File: src/rtl/max7219_pkg.sv
// Shared MAX7219 register addresses, sequencer/serializer state types and the hex font.
package max7219_pkg;

  localparam logic [3:0] ADDR_DECODE_MODE  = 4'h9;
  localparam logic [3:0] ADDR_INTENSITY    = 4'hA;
  localparam logic [3:0] ADDR_SCAN_LIMIT   = 4'hB;
  localparam logic [3:0] ADDR_SHUTDOWN     = 4'hC;
  localparam logic [3:0] ADDR_DISPLAY_TEST = 4'hF;

  typedef enum logic [2:0] {
    TX_IDLE,
    TX_LOW,
    TX_HIGH,
    TX_TAIL,
    TX_GAP
  } tx_state_e;

  typedef enum logic {
    SEQ_INIT,
    SEQ_REFRESH
  } seq_state_e;

  // Segment order DP,A,B,C,D,E,F,G with DP always off.
  function automatic logic [7:0] hex_font(input logic [3:0] nib);
    logic [7:0] seg;
    case (nib)
      4'h0: seg = 8'h7E;
      4'h1: seg = 8'h30;
      4'h2: seg = 8'h6D;
      4'h3: seg = 8'h79;
      4'h4: seg = 8'h33;
      4'h5: seg = 8'h5B;
      4'h6: seg = 8'h5F;
      4'h7: seg = 8'h70;
      4'h8: seg = 8'h7F;
      4'h9: seg = 8'h7B;
      4'hA: seg = 8'h77;
      4'hB: seg = 8'h1F;
      4'hC: seg = 8'h4E;
      4'hD: seg = 8'h3D;
      4'hE: seg = 8'h4F;
      default: seg = 8'h47;
    endcase
    return seg;
  endfunction

  function automatic logic [15:0] make_word(input logic [3:0] addr, input logic [7:0] data);
    return {4'h0, addr, data};
  endfunction

endpackage

File: src/rtl/max7219_if.sv
// Handshake between the display sequencer (master) and the SPI serializer (slave).
interface max7219_if #(
  parameter int NUM_CASCADES = 2
);
  logic                      start;
  logic [NUM_CASCADES*16-1:0] words;
  logic                      busy;
  logic                      spi_clk;
  logic                      dout;
  logic                      cs;

  modport master (output start, words, input busy, spi_clk, dout, cs);
  modport slave  (input start, words, output busy, spi_clk, dout, cs);
endinterface

File: src/rtl/max7219_spi_tx.sv
// Shifts one NUM_CASCADES*16-bit word vector MSB first inside a single cs-low window,
// then holds cs high long enough that the next start lands exactly 2*SCLK_HALF later.
//   state   | meaning
//   TX_IDLE | cs high, waiting for start
//   TX_LOW  | cs low, spi_clk low, current bit on dout
//   TX_HIGH | spi_clk high, bit stable
//   TX_TAIL | cs low after last falling edge
//   TX_GAP  | cs high inter-transaction spacing
module max7219_spi_tx
  import max7219_pkg::*;
#(
  parameter int NUM_CASCADES = 2,
  parameter int SCLK_HALF    = 4
) (
  input logic      sysclk,
  input logic      reset,
  max7219_if.slave bus
);
  localparam int NBITS = NUM_CASCADES * 16;
  localparam int TW    = $clog2(2 * SCLK_HALF + 1);
  localparam int BW    = $clog2(NBITS);
  localparam logic [TW-1:0] HALF_LOAD = TW'(SCLK_HALF - 1);
  // The IDLE cycle that issues start is also a cs-high cycle, hence one short.
  localparam logic [TW-1:0] GAP_LOAD  = TW'(2 * SCLK_HALF - 2);
  localparam logic [BW-1:0] LAST_BIT  = BW'(NBITS - 1);

  tx_state_e        state_q, state_d;
  logic [TW-1:0]    timer_q, timer_d;
  logic [BW-1:0]    bit_cnt_q, bit_cnt_d;
  logic [NBITS-1:0] shift_q, shift_d;
  logic             tc;

  assign tc = (timer_q == '0);

  always_ff @(posedge sysclk) begin
    if (reset) begin
      state_q   <= TX_IDLE;
      timer_q   <= '0;
      bit_cnt_q <= '0;
      shift_q   <= '0;
    end else begin
      state_q   <= state_d;
      timer_q   <= timer_d;
      bit_cnt_q <= bit_cnt_d;
      shift_q   <= shift_d;
    end
  end

  always_comb begin
    state_d   = state_q;
    timer_d   = tc ? timer_q : timer_q - TW'(1);
    bit_cnt_d = bit_cnt_q;
    shift_d   = shift_q;
    unique case (state_q)
      TX_IDLE: begin
        if (bus.start) begin
          state_d   = TX_LOW;
          timer_d   = HALF_LOAD;
          bit_cnt_d = LAST_BIT;
          shift_d   = bus.words;
        end
      end
      TX_LOW: begin
        if (tc) begin
          state_d = TX_HIGH;
          timer_d = HALF_LOAD;
        end
      end
      TX_HIGH: begin
        if (tc) begin
          timer_d = HALF_LOAD;
          if (bit_cnt_q == '0) begin
            state_d = TX_TAIL;
          end else begin
            state_d   = TX_LOW;
            bit_cnt_d = bit_cnt_q - BW'(1);
            shift_d   = {shift_q[NBITS-2:0], 1'b0};
          end
        end
      end
      TX_TAIL: begin
        if (tc) begin
          state_d = TX_GAP;
          timer_d = GAP_LOAD;
        end
      end
      TX_GAP: begin
        if (tc) state_d = TX_IDLE;
      end
      default: state_d = TX_IDLE;
    endcase
  end

  assign bus.spi_clk = (state_q == TX_HIGH);
  assign bus.cs      = !(state_q inside {TX_LOW, TX_HIGH, TX_TAIL});
  assign bus.dout    = (state_q inside {TX_LOW, TX_HIGH}) ? shift_q[NBITS-1] : 1'b0;
  assign bus.busy    = (state_q != TX_IDLE);

endmodule

File: src/rtl/max7219_display.sv
// Drives a chain of MAX7219s: init sequence after reset, then endless digit 1..8 refresh.
// Define MAX7219_DEBUG_PINS_EN to mirror SPI lines and sequencer position on pin[10:1].
//   state       | meaning
//   SEQ_INIT    | sending init word idx (0..4)
//   SEQ_REFRESH | sending digit idx+1 (1..8)
module max7219_display
  import max7219_pkg::*;
#(
  parameter int NUM_CASCADES = 2,
  parameter int INTENSITY    = 1,
  parameter int SCLK_HALF    = 4
) (
  input  logic        sysclk,
  input  logic        reset,
  input  logic [7:0]  frame [4*NUM_CASCADES],
  output logic        spi_clk,
  output logic        dout,
  output logic        cs,
  output logic        stop,
  output logic [10:1] pin
);
  localparam int NBITS = NUM_CASCADES * 16;

  max7219_if #(.NUM_CASCADES(NUM_CASCADES)) tx_bus ();

  seq_state_e       seq_state_q, seq_state_d;
  logic [2:0]       idx_q, idx_d;
  logic             start;
  logic [15:0]      init_word;
  logic [3:0]       digit_addr;
  logic [NBITS-1:0] digit_words;

  always_ff @(posedge sysclk) begin
    if (reset) begin
      seq_state_q <= SEQ_INIT;
      idx_q       <= '0;
    end else begin
      seq_state_q <= seq_state_d;
      idx_q       <= idx_d;
    end
  end

  always_comb begin
    seq_state_d = seq_state_q;
    idx_d       = idx_q;
    start       = 1'b0;
    if (!tx_bus.busy) begin
      start = 1'b1;
      if (seq_state_q == SEQ_INIT && idx_q == 3'd4) begin
        seq_state_d = SEQ_REFRESH;
        idx_d       = '0;
      end else begin
        idx_d = idx_q + 3'd1;
      end
    end
  end

  always_comb begin
    init_word = make_word(ADDR_SHUTDOWN, 8'h01);
    case (idx_q)
      3'd1:    init_word = make_word(ADDR_DECODE_MODE, 8'h00);
      3'd2:    init_word = make_word(ADDR_SCAN_LIMIT, 8'h07);
      3'd3:    init_word = make_word(ADDR_INTENSITY, {4'h0, 4'(INTENSITY)});
      3'd4:    init_word = make_word(ADDR_DISPLAY_TEST, 8'h00);
      default: ;
    endcase
  end

  assign digit_addr = {1'b0, idx_q} + 4'd1;

  // Chip k shows frame[4k..4k+3], digit 8 on the first byte's high nibble.
  for (genvar k = 0; k < NUM_CASCADES; k++) begin : g_chip
    logic [7:0] sel_byte;
    always_comb begin
      sel_byte = '0;
      case (idx_q[2:1])
        2'd0:    sel_byte = frame[4*k+3];
        2'd1:    sel_byte = frame[4*k+2];
        2'd2:    sel_byte = frame[4*k+1];
        default: sel_byte = frame[4*k];
      endcase
    end
    assign digit_words[16*k +: 16] =
      make_word(digit_addr, hex_font(idx_q[0] ? sel_byte[7:4] : sel_byte[3:0]));
  end

  // Words are latched by the serializer on start, so the frame is sampled as cs falls.
  assign tx_bus.start = start;
  assign tx_bus.words = (seq_state_q == SEQ_INIT) ? {NUM_CASCADES{init_word}} : digit_words;

  max7219_spi_tx #(
    .NUM_CASCADES(NUM_CASCADES),
    .SCLK_HALF   (SCLK_HALF)
  ) u_spi_tx (
    .sysclk(sysclk),
    .reset (reset),
    .bus   (tx_bus)
  );

  assign spi_clk = tx_bus.spi_clk;
  assign dout    = tx_bus.dout;
  assign cs      = tx_bus.cs;
  assign stop    = tx_bus.cs;

`ifdef MAX7219_DEBUG_PINS_EN
  logic pin_hold_q, pin_hold_d;
  assign pin_hold_d = reset;
  always_ff @(posedge sysclk) pin_hold_q <= pin_hold_d;
  // Blank the mirror during reset so pin reads zero like the other reset outputs.
  assign pin = pin_hold_q ? '0
             : {2'b00, (seq_state_q == SEQ_INIT), idx_q, stop, cs, dout, spi_clk};
`else
  assign pin = '0;
`endif

endmodule

File: config.mk
export PLATFORM = asap7
export DESIGN_NAME = max7219_display
export DESIGN_NICKNAME = d
export VERILOG_FILES = /design/src/rtl/max7219_pkg.sv /design/src/rtl/max7219_if.sv /design/src/rtl/max7219_spi_tx.sv /design/src/rtl/max7219_display.sv
export SDC_FILE = /design/constraint.sdc
export NUM_CORES = 1
export LEC_CHECK = 0
export BUFFER_PORTS_ARGS = -buffer_cell BUFx2_ASAP7_75t_R
export CORE_MARGIN = 1
export CORE_UTILIZATION = 60
export CORNER = BC
export CTS_BUF_LIST = BUFx16f_ASAP7_75t_R
export DETAILED_ROUTE_END_ITERATION = 8
export MAX_ROUTING_LAYER = M5
export PLACE_DENSITY = 0.86
export SLEW_MARGIN = 20
export SYNTH_ARGS = -nofsm -noshare
export SYNTH_HDL_FRONTEND = slang
export SYNTH_SLANG_ARGS = --single-unit
export TNS_END_PERCENT = 10
File: constraint.sdc
# times in ps, capacitances in fF
create_clock -name sysclk -period 560 [get_ports sysclk]
set_input_delay 112 -clock sysclk [delete_from_list [all_inputs] [get_ports sysclk]]
set_output_delay 112 -clock sysclk [all_outputs]
set_load 0.5 [all_outputs]
======== After elaboration in Yosys (flattened, before gate mapping) ========
Memories as Yosys holds them, arrays and structs flattened.
Cells that the tools add are included.
word-level totals
  register bits ........................... 48
  bits in latches ......................... 0
  memory bits (writable) .................. 0
  ROM bits ................................ 224
  input bits .............................. 66
  memories kept ........................... 2
memory list
  name             depth  bits a word  rd ports  clocked after Yosys merged registers in  write ports  line               text
  (no name shown)  16     7            1         0                                        0            max7219_pkg.sv:26  case (nib)
  (no name shown)  16     7            1         0                                        0            max7219_pkg.sv:26
cells by class
  add/sub/neg operators ................... 4
  $mul .................................... 0
  divide/modulo/power cells ............... 0
  magnitude comparators ................... 0
  eq/ne operators ......................... 16
  shifts and indexed selects .............. 0
  multiplexer cells ....................... 28
  bitwise logic cells ..................... 2
  reduce and logical (&&, ||, !) cells .... 14
operators with widths
  kind                                                    count
  two-way mux 32 bit                                      4
  case mux 32 bit (2 select lines)                        1
  case mux 8 bit (3 select lines)                         2
  case mux 11 bit (4 select lines)                        1
  two-way mux 4 bit                                       6
  two-way mux 3 bit                                       6
  two-way mux 5 bit                                       3
  case mux 3 bit (5 select lines)                         1
  == test 3 x 2 -> 1 bit (second input constant)          4
  case mux 4 bit (3 select lines)                         1
  case mux 5 bit (2 select lines)                         1
  inequality test 2 x 1 -> 1 bit (second input constant)  4
  == test 3 x 1 -> 1 bit (second input constant)          2
  == test 3 bit (second input constant)                   2
  nonzero test 3 bit                                      2
  logical NOT 5 bit                                       1
  AND reduction 5 bit                                     1
  subtractor 5 x 1 -> 5 bit (second input constant)       1
  adder 3 x 1 -> 4 bit (second input constant)            1
  logical NOT 4 bit                                       1
  inequality test 2 bit (second input constant)           2
  AND reduction 4 bit                                     1
  nonzero test 2 bit                                      2
  subtractor 4 x 1 -> 4 bit (second input constant)       1
  other kinds (12)                                        13

======== Logic depth before layout (Yosys ltp) ========
Gate-level depths: netlist (run 1).
An unclocked memory read counts as a cell.
  depth after elaboration ................. 7
  mapped depth ............................ 9
  gate-level depth less buffers ........... 7

======== Modules after synthesis ========
From an unflattened synthesis (run 1), not the netlist that was laid out.
second synthesis, totals
  cells, all modules ...................... 557
  area total of the unflattened synthesis .. 65.625 µm²
by module, submodules not included
  module           instances  cells an instance  area each (µm²)
  max7219_spi_tx   1          308                39.410
  max7219_display  1          249                26.215

======== Worst setup path before layout (run 1) ========
Ideal clock, no wire load.
  kind .................................... input to register
  start ................................... input frame[0] in the netlist's numbering
  end ..................................... register u_spi_tx.shift_q[17]
  setup time .............................. 10.1 ps
  data arrival time ....................... 265.4 ps
  required time ........................... 549.9 ps
  path slack .............................. 284.5 ps
  cell stages on the path ................. 8
  path buffers ............................ 1
  cells stage by stage .................... NAND2x1 -> OA211x2 -> OA21x2 -> OR3x1 -> BUFx3 -> OR4x1 -> OA211x2 -> OA211x2
on the way
  word-level cells in the longest chain between the ends .. 6
RTL lines
  item                              line                   text
  from (decl)                       max7219_display.sv:15  input logic [7:0] frame [4*NUM_CASCADES],
  case mux 8 bit (3 select lines)   max7219_display.sv:76  case (idx_q[2:1])
  two-way mux 4 bit                 max7219_display.sv:84  make_word(digit_addr, hex_font(idx_q[0] ? sel_byte[7:4] : sel_byte[3:0]));
  memory read (16 x 7 bit)          n/a
  two-way mux 32 bit                max7219_display.sv:89  assign tx_bus.words = (seq_state_q == SEQ_INIT) ? {NUM_CASCADES{init_word}} : digit_words;
  two-way mux 32 bit                max7219_spi_tx.sv:56   if (bus.start) begin
  case mux 32 bit (2 select lines)  max7219_spi_tx.sv:54   unique case (state_q)
  to (signal assigned)              max7219_spi_tx.sv:45   shift_q <= shift_d;
  to (decl)                         max7219_spi_tx.sv:30   logic [NBITS-1:0] shift_q, shift_d;
No other way between the ends. The select of a mux whose other input is x is not followed.
A chain may end at the register's enable or synchronous reset.

======== Final worst setup path (run 1) ========
  start ................................... register u_spi_tx.state_q[1]
  end ..................................... output spi_clk
on the way
  word-level cells in the longest chain between the ends .. 1
RTL lines
  item                    line                   text
  from (decl)             max7219_spi_tx.sv:27   tx_state_e state_q, state_d;
  from (signal assigned)  max7219_spi_tx.sv:42   state_q <= state_d;
  == test 3 x 2 -> 1 bit  max7219_spi_tx.sv:94   assign bus.spi_clk = (state_q == TX_HIGH);
  to (decl)               max7219_display.sv:16  output logic spi_clk,
No other way between the ends.

==> results.tsv, run 1 <==
metric	value	unit
dieArea	132.8	sq um
clk_pin_slew	9	ps
grt_overflow	0	
grt_pass1_wl	1788	microns
ys_ff_latch	48	
die_width	11.52	microns
yosys_warnings	1	
start_util	62.74	%
timing.final.crit_share	63.63	%
seqCellArea	14.00	sq um
cts_tree	done	
worstSetupPathType	reg -> out	
relSlewSlack	41.35	%
cts_hold_buf	0	
cpLargestDelayFamily	buffers and inverters	
cts_setup_buffers	0	
yosysUniqueCellTypes	41	
crit_top_cell	INVx1	
grt_max_degree	37	
crit_chain	INVx1, NAND2x1, INVx1, BUFx2	
dpl.hpwl	829.5	microns
ant_nets	0	
finalSetupViolations	0	
areaGrowthSynthToFinish	11.22	%
outcome	completed	
ys_async_sr_fraction	0	%
worstSetupStartpointType	flip-flop	
timing.final.crit_period	356.3	ps
grt.total_usage	12.87	%
cp_slowest_stage_delay	68	ps
routabilityCongestion	0.6022	
ios	80	
final_common_cell	BUFx2	
vias_per_cell	7.476	
crit_required	448	ps
nFillCells	462	
hold_viol_final	0	
cts_resized	0	
num_antenna_cells	0	
grt_pass1_vias	4005	
preCtsSetupSlack	228.9	ps
stdcell_count	576	
fmax	2806	MHz
irDropWorstVdd	0.002940	V
cts_num_sinks	48	
setup_ws	203.7	ps
synth_area	54.43	sq um
drtIter0Drc	89	
ys_seq_area_share	25.72	%
postSynthAreaPerCell	0.1181	sq um
maxCapViolations	0	
final_nets	573	
final_cell_mix	BUFx2 (69), DFFHQNx1 (48), OR3x1 (35), OA211x2 (35), NAND2x1 (34)	
synthCells	461	
firstDrtPassIters	4	
drive_above_1_share	40.94	%
dr_total_vias	4306	
rsz0062_at_grt	false	
place_inst	568	
fin_util	69.78	%
io_buffer_count	69	
powerDensity	8383	mW/mm^2
crit_slowest_cell	DFFHQNx1	
critPathArrivalTime	244	ps
crit_path_max_fanout	26	
tns	0	ps
clk_latency	33	ps
hold_class	reg -> reg	
multiInputGateArea	35.37	sq um
die_y	11.52	microns
cp-end-kind	primary output	
finalWirelength	1102	microns
fin_skew	2.651	ps
finalPower	507.5	uW
worst_pin_slew	187.7	ps
cp.buffers_inverters	3	
wl_per_cell	1.913	microns
clock_path_buffers	2	
cts_root_buf	BUFx16f	
drc	0	
ys.flop_type	DFFHQNx1	
htreeDepth	2	
p_leak	39.22	nW
rows	34	
core_area	86.75	sq um
numCtsBuffers	5	
drv_slew	0	
-- state kept, by name, summed over array words and instances (netlist names) --
register,count
u_spi_tx.bit_cnt_q,5
idx_q,3
u_spi_tx.shift_q,32
u_spi_tx.timer_q,4
u_spi_tx.state_q,3
seq_state_q,1
-- final cells by class --
type / instances / area share (%)
Multi-Input combinational cell: 340 / 58.43
Clock inverter: 2 / 0.1686
Clock buffer: 6 / 3.179
Timing Repair Buffer: 71 / 8.695
Tie cell: 10 / 0.7225
Sequential cell: 48 / 23.12
Tap cell: 68 / 3.276
Inverter: 31 / 2.408
-- report_power, final --
group | total, mW | switching [mW] | internal (mW)
clock | 0.151 | 0.0524 | 0.0984
sequential | 0.163 | 0.0163 | 0.146
combinational | 0.194 | 0.0961 | 0.0979
-- synth_stat cells, types with 5 or more instances --
cell      instances  area [sq um]
OA211x2          35         4.082
NAND2x1          34         2.974
OAI21x1          17         1.983
AO21x1           26         2.274
OA21x2           30         3.062
OR2x2            14         1.225
BUFx2            32         2.333
OR4x1            10         1.021
XNOR2x2           5        0.8019
AOI21x1          12         1.400
AND2x2           28         2.449
OR3x1            35         3.062
DFFHQNx1         48         14.00
AND3x1           19         1.662
AO221x1           6        0.8748
AND4x1            8        0.8165
NOR2x1           26         2.274
INVx1            28         1.225
-- worst paths after layout --
kind | start | endpoint | slack, ps | cells past startpoint
worst max register to register | idx_q[1] | u_spi_tx.shift_q[17] | 228 | 7
worst min-delay path | u_spi_tx.shift_q[18] | u_spi_tx.shift_q[18] | 43 | 1
worst max-delay path | u_spi_tx.state_q[1] | spi_clk | 204 | 4
worst min register to register | u_spi_tx.shift_q[18] | u_spi_tx.shift_q[18] | 43 | 1
-- routing by layer --
layer  part of all wire, %  routed length, microns  track usage, %
M6                       0                       0               -
M7                       0                       0               -
M3                      48                     534           19.34
M5                     4.8                      53           3.493
M4                     9.9                     109           2.929
M2                      37                     404           22.46
-- metrics by stage --
step	hold WS, ps	area [sq um]
floorplan	39.87	54.82
global placement	41.55	58.36
detailed placement	42.02	58.51
CTS	42.40	60.54
global route	43.41	60.54
finish	42.63	60.54
-- cells by family after synthesis --
| group | share of synthesized area, % |
|---|---|
| adder cells (fa/ha/maj) | 0.7233 |
| AND/OR/NAND/NOR | 30.32 |
| AO/OA/AOI/OAI | 31.58 |
| other | 0.08036 |
| buffers and inverters | 9.215 |
| XOR/XNOR | 2.357 |
| flip-flops | 25.72 |
Power figures use the tool's default switching activity.
==> run 2: changes to the inputs <==
--- a/config.mk
+++ b/config.mk
@@ -7,12 +7,12 @@
 export LEC_CHECK = 0
 export BUFFER_PORTS_ARGS = -buffer_cell BUFx2_ASAP7_75t_R
 export CORE_MARGIN = 1
-export CORE_UTILIZATION = 60
+export CORE_UTILIZATION = 57
 export CORNER = BC
 export CTS_BUF_LIST = BUFx16f_ASAP7_75t_R
 export DETAILED_ROUTE_END_ITERATION = 8
 export MAX_ROUTING_LAYER = M5
-export PLACE_DENSITY = 0.86
+export PLACE_DENSITY = 0.83
 export SLEW_MARGIN = 20
 export SYNTH_ARGS = -nofsm -noshare
 export SYNTH_HDL_FRONTEND = slang
==> constraint.sdc (replaced) <==
# times in ps, capacitances in fF
create_clock -name sysclk -period 340 [get_ports sysclk]
set_input_delay 68 -clock sysclk [delete_from_list [all_inputs] [get_ports sysclk]]
set_output_delay 68 -clock sysclk [all_outputs]
set_load 0.5 [all_outputs]
==> results.tsv, run 2 (same netlist as run 1, synthesis figures left out) <==
metric	value	unit
start_util	59.25	%
cts_num_sinks	48	
crit_required	369	ps
clk_pin_slew	10	ps
dr_total_vias	4303	
fmax	3579	MHz
core_area	91.85	sq um
design_area	60.84	sq um
nFillCells	485	
crit_slowest_cell	DFFHQNx1	
timing.final.crit_period	279.4	ps
reg.largest.list	u_spi_tx.shift_q (32), u_spi_tx.bit_cnt_q (5), u_spi_tx.timer_q (4)	
grt.total_usage	12.84	%
worst_pin_slew	122.0	ps
num_antenna_cells	0	
final_cell_mix	BUFx2 (69), DFFHQNx1 (48), OR3x1 (35), OA211x2 (35), NAND2x1 (34)	
final_common_cell	BUFx2	
p_leak	39.56	nW
largest_register	u_spi_tx.shift_q	
powerDensity	13410	mW/mm^2
die_width	11.77	microns
clk_latency	33	ps
finalSetupViolations	0	
io_buffer_count	69	
numCtsBuffers	5	
drv_slew	0	
grt_pass1_vias	4025	
grt_overflow	0	
crit_top_cell	OA211x2	
wl_per_cell	1.883	microns
htreeDepth	2	
cts_hold_buf	0	
worstSetupStartpointType	flip-flop	
ant_nets	0	
largest_reg_flops	32	
rows	35	
fin_util	66.24	%
relSlewSlack	61.86	%
rsz0062_at_grt	false	
firstDrtPassIters	4	
cp-end-kind	flip-flop	
hold_viol_final	0	
clock_path_buffers	2	
crit_chain	NOR2x1, OA211x2, OR3x1, OR4x1, OA211x2, OA211x2	
maxCapViolations	0	
place_area	59.01	sq um
routabilityCongestion	0.5873	
dpl.hpwl	827.8	microns
vias_per_cell	7.381	
hold_class	reg -> reg	
timing.final.crit_share	82.18	%
irDropWorstVdd	0.005145	V
grt_max_degree	58	
finalWirelength	1098	microns
tns	0	ps
cts_root_buf	BUFx16f	
drc	0	
cts_setup_buffers	0	
dieArea	138.6	sq um
die_y	11.77	microns
drtIter0Drc	157	
critPathArrivalTime	308	ps
outcome	completed	
fin_skew	2.379	ps
ios	80	
cts_tree	done	
grt_pass1_wl	1827	microns
final_nets	578	
worstSetupPathType	reg -> reg	
areaGrowthSynthToFinish	11.79	%
drive_above_1_share	41.72	%
cts_resized	0	
cp_slowest_stage_delay	71	ps
crit_path_max_fanout	13	
reg2reg_slack	61	ps
[run 2: layout make-up]
type / count / area, sq um / area share [%]
multi-input combinational: 340 / 35.37 / 58.14
clock buffer: 5 / 1.604 / 2.636
inverter: 31 / 1.458 / 2.396
sequential: 48 / 14.00 / 23.01
tap: 70 / 2.041 / 3.355
clock inverter: 3 / 0.2333 / 0.3834
timing repair buffer: 76 / 5.701 / 9.370
tie: 10 / 0.4374 / 0.7189
[run 2: through the flow]
step	power (mW)	setup slack [ps]	instances	hold WS, ps
floorplan	0.5617	108.5	470	39.87
global placement	0.5865	65.84	575	41.55
detailed placement	0.5904	59.73	575	42.10
CTS	0.8145	64.67	583	42.61
global route	0.8377	54.84	583	44.06
finish	0.8159	60.58	583	42.23
[run 2: where the power goes]
group          internal, mW  switching [mW]  leakage (nW)
sequential            0.241          0.0180          7.78
combinational         0.161           0.168          30.0
clock                 0.139          0.0890          1.79
total                 0.541           0.275          39.6
[run 2: critical path: cells and delay by family, from the launching register on]
kind,cells,cell delay [ps]
and+or+nand+nor,3,110
AOI/OAI and AO/OA,3,90
DFF,1,71
[run 2: metal layers]
layer  GRT usage [%]  vias up  routed length, microns
M6                 -        0                       0
M1                 -     1734                       -
M5             2.905        0                      50
M3             19.42      242                     535
M2             22.96     2270                     418
M4             2.689       57                      93
M7                 -        -                       0
[run 2: final timing paths]
check / from / to / depth (start not counted)
max: idx_q[2] / u_spi_tx.shift_q[17] / 6
min: u_spi_tx.shift_q[18] / u_spi_tx.shift_q[18] / 1
min reg2reg: u_spi_tx.shift_q[18] / u_spi_tx.shift_q[18] / 1
max reg2reg: idx_q[2] / u_spi_tx.shift_q[17] / 6
==> run 3: changes to the inputs <==
==> constraint.sdc (replaced) <==
# times in ps, capacitances in fF
create_clock -name sysclk -period 260 [get_ports sysclk]
set_input_delay 52 -clock sysclk [delete_from_list [all_inputs] [get_ports sysclk]]
set_output_delay 52 -clock sysclk [all_outputs]
set_load 0.5 [all_outputs]
==> results.tsv, run 3 (same netlist as run 1, synthesis figures left out) <==
metric	value	unit
outcome	completed	
ant_nets	0	
clk_pin_slew	9	ps
relSlewSlack	69.83	%
grt_pass1_wl	1853	microns
cp.buffers_inverters	3	
worstSetupPathType	reg -> reg	
timing.final.crit_share	95.79	%
cp-end-kind	flip-flop	
dieArea	138.6	sq um
firstDrtPassIters	4	
p_leak	40.80	nW
routabilityCongestion	0.6389	
powerDensity	17480	mW/mm^2
drc	0	
critPathArrivalTime	269	ps
hold_class	reg -> reg	
start_util	59.25	%
timing.final.crit_period	249.1	ps
cpLargestDelayFamily	buffers and inverters	
vias_per_cell	7.328	
ios	80	
tns	0	ps
cp_slowest_stage_delay	39	ps
place_area	59.88	sq um
drive_above_1_share	42.80	%
grt_overflow	0	
hp-start	u_spi_tx.shift_q[18]	
seqCellArea	14.01	sq um
num_antenna_cells	0	
clk_latency	34	ps
grt_pass1_vias	4149	
fin_skew	3.486	ps
core_area	91.85	sq um
largest_reg_flops	32	
crit_required	280	ps
areaGrowthSynthToFinish	13.85	%
stdcell_count	591	
nFillCells	476	
clock_path_buffers	2	
crit_chain	BUFx6f, INVx4, BUFx3, OAI21x1, AOI21x1, NAND2x1, XNOR2x2, AO32x1, OAI22x1	
cts_hold_buf	0	
maxCapViolations	0	
die_y	11.77	microns
die_width	11.77	microns
wl_per_cell	1.890	microns
worstSetupStartpointType	flip-flop	
timing.hold.ws	43.88	ps
grt.total_usage	13.06	%
final_nets	586	
final_cell_mix	BUFx2 (69), DFFHQNx1 (47), OR3x1 (35), OA211x2 (35), NAND2x1 (34)	
crit_slowest_cell	DFFHQNx1	
cts_tree	done	
largest_register	u_spi_tx.shift_q	
reg.largest.list	u_spi_tx.shift_q (32), u_spi_tx.bit_cnt_q (5), u_spi_tx.timer_q (4)	
htreeDepth	2	
numCtsBuffers	5	
multiInputGateArea	35.37	sq um
fin_util	67.46	%
dpl.hpwl	847.5	microns
cts_root_buf	BUFx16f	
cts_num_sinks	48	
setup_ws	10.94	ps
io_buffer_count	69	
final_common_cell	BUFx2	
dr_total_vias	4331	
drtIter0Drc	114	
place_inst	583	
r2r_start	idx_q[1]	
finalSetupViolations	0	
irDropWorstVdd	0.006107	V
preCtsSetupSlack	7.536	ps
drv_slew	0	
rows	35	
grt_max_degree	36	
hold_viol_final	0	
crit_path_max_fanout	34	
rsz0062_at_grt	false	
fmax	4015	MHz
design_area	61.97	sq um
cts_resized	0	
startpoint	idx_q[1]	
cts_setup_buffers	0	
worst_pin_slew	96.53	ps
finalPower	1.083	mW
finalWirelength	1117	microns
run 3: cell types whose count changed in the layout (fill, tap and decap cells not counted):
| cell | previous run | this run |
|---|---|---|
| DFFHQNx2 | 0 | 1 |
| CKINVDCx5p33 | 0 | 1 |
| INVx3 | 2 | 4 |
| BUFx3 | 6 | 11 |
| DFFHQNx1 | 48 | 47 |
| INVx6 | 1 | 0 |
| BUFx6f | 1 | 4 |
| INVx2 | 2 | 0 |
run 3: final cells by class:
class                      count  area share [%]
inverter                      31           2.353
tap                           70           3.294
clock inverter                 3          0.7529
multi-input combinational    340           57.08
clock buffer                   5           2.588
sequential                    48           22.61
tie                           10          0.7059
timing repair buffer          84           10.61
run 3: layer usage:
| layer | up-vias | global-route usage, % | wire [microns] |
|---|---|---|---|
| M5 | 0 | 3.207 | 49 |
| M4 | 55 | 2.572 | 91 |
| M6 | 0 | - | 0 |
| M1 | 1750 | - | - |
| M7 | - | - | 0 |
| M3 | 251 | 20.77 | 564 |
| M2 | 2275 | 22.09 | 411 |
run 3: power by group:
part / internal [mW] / leakage [nW] / switching (mW)
Clock: 0.183 / 1.82 / 0.120
Sequential: 0.315 / 7.82 / 0.0230
Combinational: 0.220 / 31.2 / 0.222
Total: 0.718 / 40.8 / 0.365
run 3: worst paths after layout:
kind / to / slack (ps) / cells after the start
worst max register to register: u_spi_tx.shift_q[6] / 11 / 9
worst min register to register: u_spi_tx.shift_q[18] / 44 / 1
worst max-delay path: u_spi_tx.shift_q[6] / 11 / 9
worst min-delay path: u_spi_tx.shift_q[18] / 44 / 1
run 3: worst register-to-register path, stage delays in order, from the launching register on:
cell	delay [ps]
DFFHQNx1	39
BUFx6f	26
INVx4	27
BUFx3	24
OAI21x1	12
AOI21x1	10
NAND2x1	31
XNOR2x2	33
AO32x1	25
OAI22x1	11
